$ cat config.mk
export PLATFORM = asap7
export DESIGN_NAME = cache_mem_arbiter
export DESIGN_NICKNAME = d
export VERILOG_FILES = /design/src/rtl/cache_mem_arbiter.sv
export SDC_FILE = /design/constraint.sdc
export NUM_CORES = 1
export LEC_CHECK = 0
export BUFFER_PORTS_ARGS = -buffer_cell BUFx2_ASAP7_75t_R
export CAP_MARGIN = 20
export CORE_MARGIN = 1
export CORE_UTILIZATION = 60
export CORNER = BC
export DETAILED_ROUTE_END_ITERATION = 10
export HOLD_SLACK_MARGIN = 10.0
export PLACE_DENSITY_LB_ADDON = 0.2
export SLEW_MARGIN = 40
export SYNTH_ARGS = -nofsm -noshare
export SYNTH_HDL_FRONTEND = slang
export SYNTH_SLANG_ARGS = --single-unit
$ cat constraint.sdc
# times in ps, capacitances in fF
create_clock -name clk -period 555 [get_ports clk]
set_clock_uncertainty 5 [all_clocks]
set_input_delay 166.5 -clock clk [delete_from_list [all_inputs] [get_ports clk]]
set_output_delay 166.5 -clock clk [all_outputs]
set_load 2 [all_outputs]
$ cat src/rtl/cache_mem_arbiter.sv
// cache_mem_arbiter
//   Shares a single 32-bit memory port between ICache refills, DCache refills
//   and DCache write-backs. Every transaction moves one 128-bit line as four
//   32-bit beats. Requests are only looked at in IDLE, and there they are
//   granted by fixed priority: write-back, then DCache read, then ICache read.
//
// Ports
//   clk, rst                   clock, synchronous active-high reset
//   i_rd_req / i_rd_addr       ICache refill request (level) and address
//   i_ret_valid / i_ret_data   ICache refill done pulse and assembled line
//   d_rd_req / d_rd_addr       DCache refill request (level) and address
//   d_ret_valid / d_ret_data   DCache refill done pulse and assembled line
//   d_wr_req / d_wr_addr /
//   d_wr_data                  DCache write-back request, address and line
//   d_wr_ok                    write-back done pulse
//   mem_req / mem_we /
//   mem_addr / mem_addr_ok     memory address phase and its acceptance
//   mem_wdata                  current write beat
//   mem_data_ok / mem_rdata    beat handshake and read beat
module cache_mem_arbiter (
  input  logic         clk,
  input  logic         rst,
  input  logic         i_rd_req,
  input  logic [31:0]  i_rd_addr,
  output logic         i_ret_valid,
  output logic [127:0] i_ret_data,
  input  logic         d_rd_req,
  input  logic [31:0]  d_rd_addr,
  output logic         d_ret_valid,
  output logic [127:0] d_ret_data,
  input  logic         d_wr_req,
  input  logic [31:0]  d_wr_addr,
  input  logic [127:0] d_wr_data,
  output logic         d_wr_ok,
  output logic         mem_req,
  output logic         mem_we,
  output logic [31:0]  mem_addr,
  input  logic         mem_addr_ok,
  output logic [31:0]  mem_wdata,
  input  logic         mem_data_ok,
  input  logic [31:0]  mem_rdata
);

  typedef enum logic [1:0] {IDLE, ADDR, DATA, DONE} state_t;
  typedef enum logic [1:0] {OWN_NONE, OWN_W, OWN_D, OWN_I} owner_t;

  state_t             state_q, state_d;
  owner_t             owner_q;
  logic [31:0]        addr_q;
  logic [3:0][31:0]   wline_q;
  logic [3:0][31:0]   rline_q;
  logic [1:0]         cnt_q;
  logic [127:0]       i_data_q;
  logic [127:0]       d_data_q;

  // Lines are always fetched whole, so the offset bits of the request
  // addresses never reach the memory port.
  logic unused_offset_bits;
  assign unused_offset_bits = ^{i_rd_addr[3:0], d_rd_addr[3:0], d_wr_addr[3:0]};

  assign i_ret_data = i_data_q;
  assign d_ret_data = d_data_q;

  always_ff @(posedge clk) begin
    if (rst) state_q <= IDLE;
    else     state_q <= state_d;
  end

  // Next-state and memory-port outputs. Everything defaults to zero so the
  // port is quiet in every state except the one that owns a given signal.
  always_comb begin
    state_d     = state_q;
    mem_req     = 1'b0;
    mem_we      = 1'b0;
    mem_addr    = 32'h0;
    mem_wdata   = 32'h0;
    i_ret_valid = 1'b0;
    d_ret_valid = 1'b0;
    d_wr_ok     = 1'b0;
    case (state_q)
      IDLE: begin
        if (d_wr_req || d_rd_req || i_rd_req) state_d = ADDR;
      end
      ADDR: begin
        mem_req  = 1'b1;
        mem_addr = addr_q;
        mem_we   = (owner_q == OWN_W);
        if (mem_addr_ok) state_d = DATA;
      end
      DATA: begin
        if (owner_q == OWN_W) mem_wdata = wline_q[cnt_q];
        if (mem_data_ok && cnt_q == 2'd3) state_d = DONE;
      end
      DONE: begin
        i_ret_valid = (owner_q == OWN_I);
        d_ret_valid = (owner_q == OWN_D);
        d_wr_ok     = (owner_q == OWN_W);
        state_d     = IDLE;
      end
      default: state_d = IDLE;
    endcase
  end

  // Datapath: grant latching in IDLE, beat capture in DATA. The final beat
  // is merged straight into the owner's return register so the line is
  // already complete during the DONE pulse and then simply holds.
  always_ff @(posedge clk) begin
    if (rst) begin
      owner_q  <= OWN_NONE;
      addr_q   <= 32'h0;
      wline_q  <= '0;
      rline_q  <= '0;
      cnt_q    <= 2'd0;
      i_data_q <= 128'h0;
      d_data_q <= 128'h0;
    end else begin
      case (state_q)
        IDLE: begin
          cnt_q <= 2'd0;
          if (d_wr_req) begin
            owner_q <= OWN_W;
            addr_q  <= {d_wr_addr[31:4], 4'h0};
            wline_q <= d_wr_data;
          end else if (d_rd_req) begin
            owner_q <= OWN_D;
            addr_q  <= {d_rd_addr[31:4], 4'h0};
          end else if (i_rd_req) begin
            owner_q <= OWN_I;
            addr_q  <= {i_rd_addr[31:4], 4'h0};
          end
        end
        DATA: begin
          if (mem_data_ok) begin
            cnt_q <= cnt_q + 2'd1;
            if (owner_q != OWN_W) rline_q[cnt_q] <= mem_rdata;
            if (cnt_q == 2'd3) begin
              if (owner_q == OWN_I)
                i_data_q <= {mem_rdata, rline_q[2], rline_q[1], rline_q[0]};
              if (owner_q == OWN_D)
                d_data_q <= {mem_rdata, rline_q[2], rline_q[1], rline_q[0]};
            end
          end
        end
        default: ;
      endcase
    end
  end

endmodule

==> results of run 1 <==
area by class of cell:
| type | instances | share of cell area [%] |
|---|---|---|
| clock inverter | 8 | 0.180 |
| tie | 4 | 0.0469 |
| multi-input combinational | 1302 | 37.0 |
| timing repair buffer | 610 | 12.2 |
| inverter | 516 | 6.06 |
| sequential | 514 | 40.2 |
| tap | 172 | 1.34 |
| clock buffer | 39 | 2.91 |
logic make-up (layout without fill, tap and decap cells):
| family | after synthesis | in the layout | synth area share (%) |
|---|---|---|---|
| buffers and inverters | 746 | 1173 | 12.9 |
| DFF | 514 | 514 | 45.4 |
| other | 1 | 4 | 0.0132 |
| AOI/OAI and AO/OA | 818 | 818 | 28.6 |
| and+or+nand+nor | 484 | 484 | 13.2 |
power by group through the flow:
stage                     clock (mW)  combinational (mW)  sequential, mW
after floorplan                    0               0.303            1.56
after global placement             0               0.368            1.56
after detailed placement           0               0.371            1.57
after CTS                       1.06               0.373            1.52
after global routing            1.10               0.392            1.52
final                           1.06               0.376            1.52
worst paths after layout:
| path | end | slack [ps] | cells past startpoint |
|---|---|---|---|
| worst max register to register | rline_q[62]$_SDFFE_PP0P_ | 175 | 6 |
| worst max-delay path | mem_wdata[3] | 56 | 5 |
| worst min-delay path | addr_q[30]$_SDFFE_PP0P_ | 32 | 1 |
| worst min register to register | addr_q[30]$_SDFFE_PP0P_ | 32 | 1 |
worst max-delay path: cells and delay by family (launching register included):
kind / cells / cell delay, ps
and+or+nand+nor: 1 / 24
AOI/OAI and AO/OA: 2 / 38
buffers and inverters: 2 / 53
DFF: 1 / 93
flip-flops by register name, summed over array words and instances (netlist names):
signal	cells
addr_q	28
cnt_q	2
state_q	2
d_ret_data	128
owner_q	2
i_ret_data	128
wline_q	128
rline_q	96
layer usage:
layer | track usage [%] | part of all wire (%) | vias to the layer above
M1 | - | - | 9241
M2 | 32.4 | 34 | 12792
M3 | 27.0 | 45 | 1890
M4 | 6.85 | 16 | 317
M5 | 4.15 | 4.7 | 2
M6 | 0 | 0 | 0
M7 | 0 | 0 | -
cells in the final DEF (no fill, tap or decap), types with 2 or more instances in the layout:
master and n:
OA21x2 260, AND3x1 4, OR4x1 4, OAI22x1 28
BUFx3 28, BUFx4f 2, BUFx6f 11, BUFx12 6
INVx5 3, BUFx16f 24, NAND3x1 2, OR5x2 2
OR2x2 66, BUFx8 3, TIELOx1 4, OA211x2 396
INVx3 6, AO21x1 65, NAND2x1 305, NOR2x1 29
AND2x2 4, BUFx2 573, INVx1 514, DFFHQNx1 513
AND4x1 65, AOI211x1 66, BUFx24 2
==> qor.yml, run 1 <==
critical_path:
  cp-start-kind: "flop"
  cp.required_ps: 384
  cp.arrival_ps: 328
  cp-end-kind: "output port"
  path_max_fanout: 48
  r2r_start: "cnt_q[0]$_SDFFE_PP0P_"
  cp-startpoint: "cnt_q[0]$_SDFFE_PP0P_"
  crit_chain: "BUFx6f, NAND2x1, OA211x2, OA21x2, BUFx2"
  slowest_delay_ps: 93
  crit_type: "flop to output port"
  crit_slowest_cell: "DFFHQNx3"
grt:
  grt_pass1_vias: 22135
  grt_pass1_wl_um: 11900
  grt_start_max_net_pins: 75
  grt_overflow_total: 0
  grt_usage_pct: 14.3
min_path:
  min_from: "addr_q[30]$_SDFFE_PP0P_"
  hold_path_class: "flop to flop"
finish:
  fin_util_pct: 68.6
  ff_latch_area_sq_um: 150
  final_cell_area_sq_um: 373
  final_layout_size_suffix_gt1_share_pct: 46.4
  n_antenna_cell: 0
  final_cells: 3165
  fill_cells: 2732
  layout.nets: 3237
  multi_input_area_sq_um: 138
  areaGrowthSynthToFinish_pct: 12.9
sta:
  hold_viol_final: 0
  tightestPinTransition_ps: 204
  slew_viol_final: 0
  setup-violations-final: 0
  period_needed_ps: 499
  period_share_pct: 89.9
  layout_setup_ws_ps: 55.9
  finalSetupTns_ps: 0
  rsz0062_at_grt: "no"
  worst_hold_slack_ps: 32.0
  relSlewSlack_pct: 36.4
  max_freq_ghz: 2.00
pwr:
  power_density_nw_per_um2: 7910
  switching_share_pct: 24.3
  power.internal_mw: 2.23
  p_total_mw: 2.95
  max-vdd-ir-drop_uv: 3690
  power.switching_mw: 0.718
  clockPowerShare_pct: 35.9
  power_frac_comb_pct: 12.8
  p_leak_nw: 242
  sequentialPowerShare_pct: 51.4
cts:
  htree_levels: 1
  hold_buffers: 0
  cts_tree: "built"
  clkLatencyLatePin_ps: 75
  cts_resized: 0
  clk_pin_slew_worst_paths_ps: 15
  numCtsBuffers: 26
  clockBufferDepth: 3
  cts_setup_buffers: 0
  cts_sinks: 514
  cts-root-buf: "BUFx8"
floorplanning:
  core_sq_um: 544
  die_w_um: 25.5
  die_h_um: 25.5
  initial_utilization_pct: 60.7
  die-area_sq_um: 649
  ioPinCount: 588
  rows: 86
logic_synthesis:
  synth_ff_type: "DFFHQNx1"
  yosysTopAreaCell: "DFFHQNx1"
  ys_seq_area_share_pct: 45.4
  synth.top_cells.by_count: "INVx1 (516), DFFHQNx1 (514), OA211x2 (396), NAND2x1 (306), OA21x2 (260)"
  syn_inst: 2563
  synth_area_per_cell_sq_um: 0.129
  post-synth-top-count-cell: "INVx1"
  yosysUniqueCellTypes: 27
  async_flop_share_pct: 0
  ys_ff_latch: 514
  ys_warn_count: 1
  synth_top_area_share_pct: 45.4
  synthesis.area_sq_um: 330
  yosys-top-cells-area: "DFFHQNx1 (45%), OA211x2 (14%), NAND2x1 (8.1%), OA21x2 (8.0%), INVx1 (6.8%)"
routing:
  drt_iter0_drc: 713
  dr.pass1.iters: 4
  wl_m3_um: 3620
  viasPerCell: 7.66
  wl_m2_um: 2740
  ant_nets: 0
  wire_per_inst_um: 2.54
  dr_wl_m4_um: 1290
  via_count: 24242
  wirelength_um: 8030
  drc: 0
run:
  drv_cap: 0
place:
  gp_congestion: 0.589
  dp_slack_ps: 113
  port_buffers: 571
  dp_hpwl_um: 5830
  placed_area_sq_um: 362
  place_inst: 3118
run_status:
  outcome: "complete, no violations"
Note: power is estimated with default switching activity, not from simulation.
==> run 2: changes to the inputs <==
BUFFER_PORTS_ARGS = not set   (was -buffer_cell BUFx2_ASAP7_75t_R)
CORE_UTILIZATION = 57   (was 60)
DONT_BUFFER_PORTS = 1   (was not set)
RECOVER_POWER = 50   (was not set)
clock period = 420 ps   (was 555 ps; I/O delays follow)
==> run 2 against run 1 <==
Effect of this change: routed wire length shrank 3.1%; the run now ends with max-capacitance violations, max-slew violations unresolved; critical path type unchanged; die area grew 4.8%; global-route usage shrank 1.1 points; non-clock buffer count shrank 560; cell count shrank 18%; combinational power grew 9.8%; design area shrank 10%; setup slack lost 49 ps.
==> qor.yml, run 2 (synthesis results as in run 1) <==
run_status:
  outcome: "complete, but fails checks"
  violations: "max-capacitance violations, max-slew violations"
sta:
  layout_setup_ws_ps: 6.59
  tightestPinTransition_ps: 331
  max_freq_ghz: 2.42
  rsz0062_at_grt: "no"
  slew_viol_final: 62
  setup-violations-final: 0
  relSlewSlack_pct: -3.52
  period_needed_ps: 413
  period_share_pct: 98.4
  finalSetupTns_ps: 0
  hold_viol_final: 0
critical_path:
  cp-start-kind: "flop"
  slowest_delay_ps: 66
  crit_type: "flop to output port"
  path_max_fanout: 32
  crit_slowest_cell: "DFFHQNx1"
  reg2reg_slack_ps: 47
  cp.required_ps: 289
  cp.arrival_ps: 282
  worstPathBufferInverterCount: 2
  cp-end-kind: "output port"
  crit_chain: "INVx1, AND4x1, BUFx3, OA21x2"
  crit_family: "flip-flops"
cts:
  htree_levels: 1
  clkLatencyLatePin_ps: 77
  clk_pin_slew_worst_paths_ps: 21
  cts-root-buf: "BUFx8"
  cts_sinks: 514
  clockBufferDepth: 3
  cts_resized: 0
  cts_setup_buffers: 0
  hold_buffers: 0
  numCtsBuffers: 26
  cts_tree: "built"
grt:
  use_m4_pct: 8.14
  grt_usage_pct: 13.2
  grt_pass1_wl_um: 11300
  m2_usage_pct: 28.7
  grt_overflow_total: 0
  grt_most_used_layer: "M2"
  grt_pass1_vias: 19427
  grt_start_max_net_pins: 85
  use_m3_pct: 23.8
finish:
  areaGrowthSynthToFinish_pct: 1.06
  layout.nets: 2677
  final_layout_size_suffix_gt1_share_pct: 34.1
  fill_cells: 2851
  final_common_cell: "INVx1"
  multi_input_area_sq_um: 138
  n_antenna_cell: 0
  ff_latch_area_sq_um: 150
  mostFrequentLayoutCells: "INVx1 (515), DFFHQNx1 (512), OA211x2 (396)"
pwr:
  power_density_nw_per_um2: 11600
  sequentialPowerShare_pct: 51.5
  power.internal_mw: 2.97
  max-vdd-ir-drop_uv: 4150
  power_frac_comb_pct: 10.6
  power.switching_mw: 0.921
  switching_share_pct: 23.7
  p_total_mw: 3.89
  p_leak_nw: 213
  clockPowerShare_pct: 37.9
floorplanning:
  die_h_um: 26.1
  core_sq_um: 571
  ioPinCount: 588
  rows: 88
  initial_utilization_pct: 57.9
  die-area_sq_um: 680
  die_w_um: 26.1
place:
  port_buffers: 0
  gp_congestion: 0.594
  dp_slack_ps: 67.1
  dp_hpwl_um: 5600
routing:
  viasPerCell: 8.28
  drc: 0
  dr.pass1.iters: 4
  ant_nets: 0
  drt_iter0_drc: 730
  wire_per_inst_um: 2.98
  wirelength_um: 7780
  via_count: 21616
run:
  drv_cap: 1
min_path:
  hold_path_class: "flop to flop"
-- run 2: final cells by class --
type	count	share of cell area, %
tie	4	0.0524
tap	176	1.54
timing repair buffer	50	1.61
multi-input combinational	1302	41.4
clock buffer	40	3.50
sequential	514	44.9
clock inverter	8	0.275
inverter	516	6.76
-- run 2: per-layer routing --
layer / up-vias / wire [um]
M3: 1551 / 3310
M7: - / 0
M5: 2 / 493
M1: 8122 / -
M2: 11624 / 2720
M4: 317 / 1260
M6: 0 / 0
-- run 2: power by group through the flow --
| stage | registers, mW | clock network [mW] | logic (mW) |
|---|---|---|---|
| after floorplan | 2.06 | 0 | 0.400 |
| after global placement | 2.07 | 0 | 0.405 |
| after detailed placement | 2.07 | 0 | 0.408 |
| after CTS | 2.01 | 1.48 | 0.409 |
| after global routing | 2.00 | 1.53 | 0.431 |
| final | 2.00 | 1.47 | 0.413 |
-- run 2: worst reg2reg max path, stage by stage (launching register included) --
cell and delay [ps]:
DFFHQNx1 68, INVx1 27, OA211x2 59, BUFx2 75, NAND2x1 52, BUFx3 38
OA211x2 36
-- run 2: worst paths after layout --
| check | start | endpoint | cells after the start |
|---|---|---|---|
| worst max-delay path | state_q[1]$_SDFFE_PP0P_ | mem_wdata[8] | 4 |
| worst min-delay path | addr_q[14]$_SDFFE_PP0P_ | addr_q[14]$_SDFFE_PP0P_ | 1 |
| worst max register to register | state_q[1]$_SDFFE_PP0P_ | rline_q[48]$_SDFFE_PP0P_ | 6 |
| worst min register to register | addr_q[14]$_SDFFE_PP0P_ | addr_q[14]$_SDFFE_PP0P_ | 1 |
-- run 2: per-stage QoR --
stage / instance area (sq um) / hold slack (ps) / utilization, % / std cells
after detailed placement: 322 / 31.8 / 56.4 / 2562
after CTS: 334 / 31.9 / 58.6 / 2610
after global routing: 334 / 32.8 / 58.5 / 2610
final: 334 / 31.8 / 58.5 / 2610
after global placement: 322 / 31.7 / 56.4 / 2562
after floorplan: 331 / 30.7 / - / 2566
==> run 3: changes to the inputs <==
CORE_MARGIN = 0.75   (was 1)
==> run 3 against run 2 <==
Effect of this change: sequential cell count did not move; power fell by 0.52%; the flow finishes with violations (negative setup slack); design area barely moved.
==> qor.yml, run 3 (synthesis results as in run 1) <==
run_status:
  outcome: "complete, but fails checks"
  violations: "negative setup slack"
routing:
  drc: 0
  viasPerCell: 8.31
  wire_per_inst_um: 2.94
  dr_wl_m4_um: 1240
  wl_m2_um: 2680
  wirelength_um: 7680
  wl_m3_um: 3270
  via_count: 21672
  dr.pass1.iters: 6
  ant_nets: 0
  drt_iter0_drc: 613
pwr:
  power_frac_comb_pct: 10.8
  power_density_nw_per_um2: 11600
  p_total_mw: 3.87
  switching_share_pct: 23.7
  power.internal_mw: 2.95
  clockPowerShare_pct: 37.4
  p_leak_nw: 213
  max-vdd-ir-drop_uv: 5660
  power.switching_mw: 0.919
  sequentialPowerShare_pct: 51.8
finish:
  mostFrequentLayoutCells: "INVx1 (515), DFFHQNx1 (512), OA211x2 (396)"
  areaGrowthSynthToFinish_pct: 1.02
  final_common_cell: "INVx1"
  layout.nets: 2676
  n_antenna_cell: 0
  fill_cells: 2882
  final_cells: 2609
  final_layout_size_suffix_gt1_share_pct: 34.0
floorplanning:
  initial_utilization_pct: 57.9
  die-area_sq_um: 654
  die_h_um: 25.6
  rows: 88
  ioPinCount: 588
  core_sq_um: 571
  die_w_um: 25.6
critical_path:
  crit_slowest_cell: "INVx1"
  cp.required_ps: 481
  crit_type: "primary input to flop"
  cp-start-kind: "primary input"
  path_max_fanout: 91
  cp-end-kind: "flop"
  slowest_delay_ps: 99
  cp.arrival_ps: 510
  crit_chain: "INVx1, BUFx2, OA211x2"
sta:
  rsz0062_at_grt: "no"
  slew_viol_final: 0
  relSlewSlack_pct: 12.4
  tightestPinTransition_ps: 280
  setup-violations-final: 53
  period_needed_ps: 449
  layout_setup_ws_ps: -28.8
  hold_viol_final: 0
  period_share_pct: 107
  max_freq_ghz: 2.23
cts:
  cts_tree: "built"
  htree_levels: 1
  clockBufferDepth: 3
  numCtsBuffers: 27
  clk_pin_slew_worst_paths_ps: 14
  cts_sinks: 514
  clkLatencyLatePin_ps: 77
  cts_setup_buffers: 0
  hold_buffers: 0
  cts_resized: 0
  cts-root-buf: "BUFx8"
min_path:
  hold_path_class: "flop to flop"
grt:
  grt_overflow_total: 0
  grt_start_max_net_pins: 92
  grt_usage_pct: 13.5
  grt_pass1_vias: 19112
  grt_pass1_wl_um: 11100
place:
  dp_hpwl_um: 5460
  gp_congestion: 0.602
  port_buffers: 0
  place_inst: 2560
run:
  drv_cap: 0
==> run 3: changes by cell type in the layout (fill, tap and decap cells not counted), sizes merged <==
cell,before,now
BUF,90,87
INV,523,525
==> run 3: area by class of cell <==
| class | count | area, sq um | share of cell area [%] |
|---|---|---|---|
| sequential | 514 | 150 | 44.9 |
| multi-input combinational | 1302 | 138 | 41.4 |
| inverter | 516 | 22.6 | 6.76 |
| clock buffer | 39 | 11.3 | 3.39 |
| timing repair buffer | 48 | 5.47 | 1.64 |
| tap | 176 | 5.13 | 1.54 |
| clock inverter | 10 | 1.04 | 0.310 |
| tie | 4 | 0.175 | 0.0524 |
==> run 3: layer usage <==
layer	part of all wire (%)	global-route usage [%]
M2	35	30.3
M6	0.013	0
M5	6.2	4.79
M4	16	7.94
M7	0	0
M3	43	23.9
==> run 3: final timing paths <==
path                                 from                           end  slack, ps  cells after the start
hold / removal    addr_q[21]$_SDFFE_PP0P_       addr_q[21]$_SDFFE_PP0P_         32                      1
hold reg to reg   addr_q[21]$_SDFFE_PP0P_       addr_q[21]$_SDFFE_PP0P_         32                      1
setup reg to reg    cnt_q[0]$_SDFFE_PP0P_  d_ret_data[105]$_SDFFE_PP0P_         84                      5
setup / recovery                      rst   d_ret_data[31]$_SDFFE_PP0P_        -29                      3
==> run 3: critical path, delay by kind of cell <==
family | cells | cell delay [ps]
buffers and inverters | 2 | 183
AOI/OAI and AO/OA | 1 | 79
==> run 3: power groups by stage <==
stage | clock, mW | sequential [mW] | combinational (mW)
after floorplan | 0 | 2.06 | 0.400
after global placement | 0 | 2.07 | 0.404
after detailed placement | 0 | 2.07 | 0.407
after CTS | 1.46 | 2.01 | 0.409
after global routing | 1.50 | 2.01 | 0.433
final | 1.45 | 2.00 | 0.416
==> run 3: per-stage QoR <==
stage	cell area, sq um	setup WS [ps]	util (%)	setup TNS (ps)	hold WS (ps)
after detailed placement	322	96.3	56.5	0	31.8
after global placement	322	97.0	56.5	0	31.6
after CTS	335	11.5	58.6	0	32.3
after global routing	334	3.63	58.5	0	32.7
after floorplan	331	125	-	0	30.7
final	334	-28.8	58.5	-883	32.1
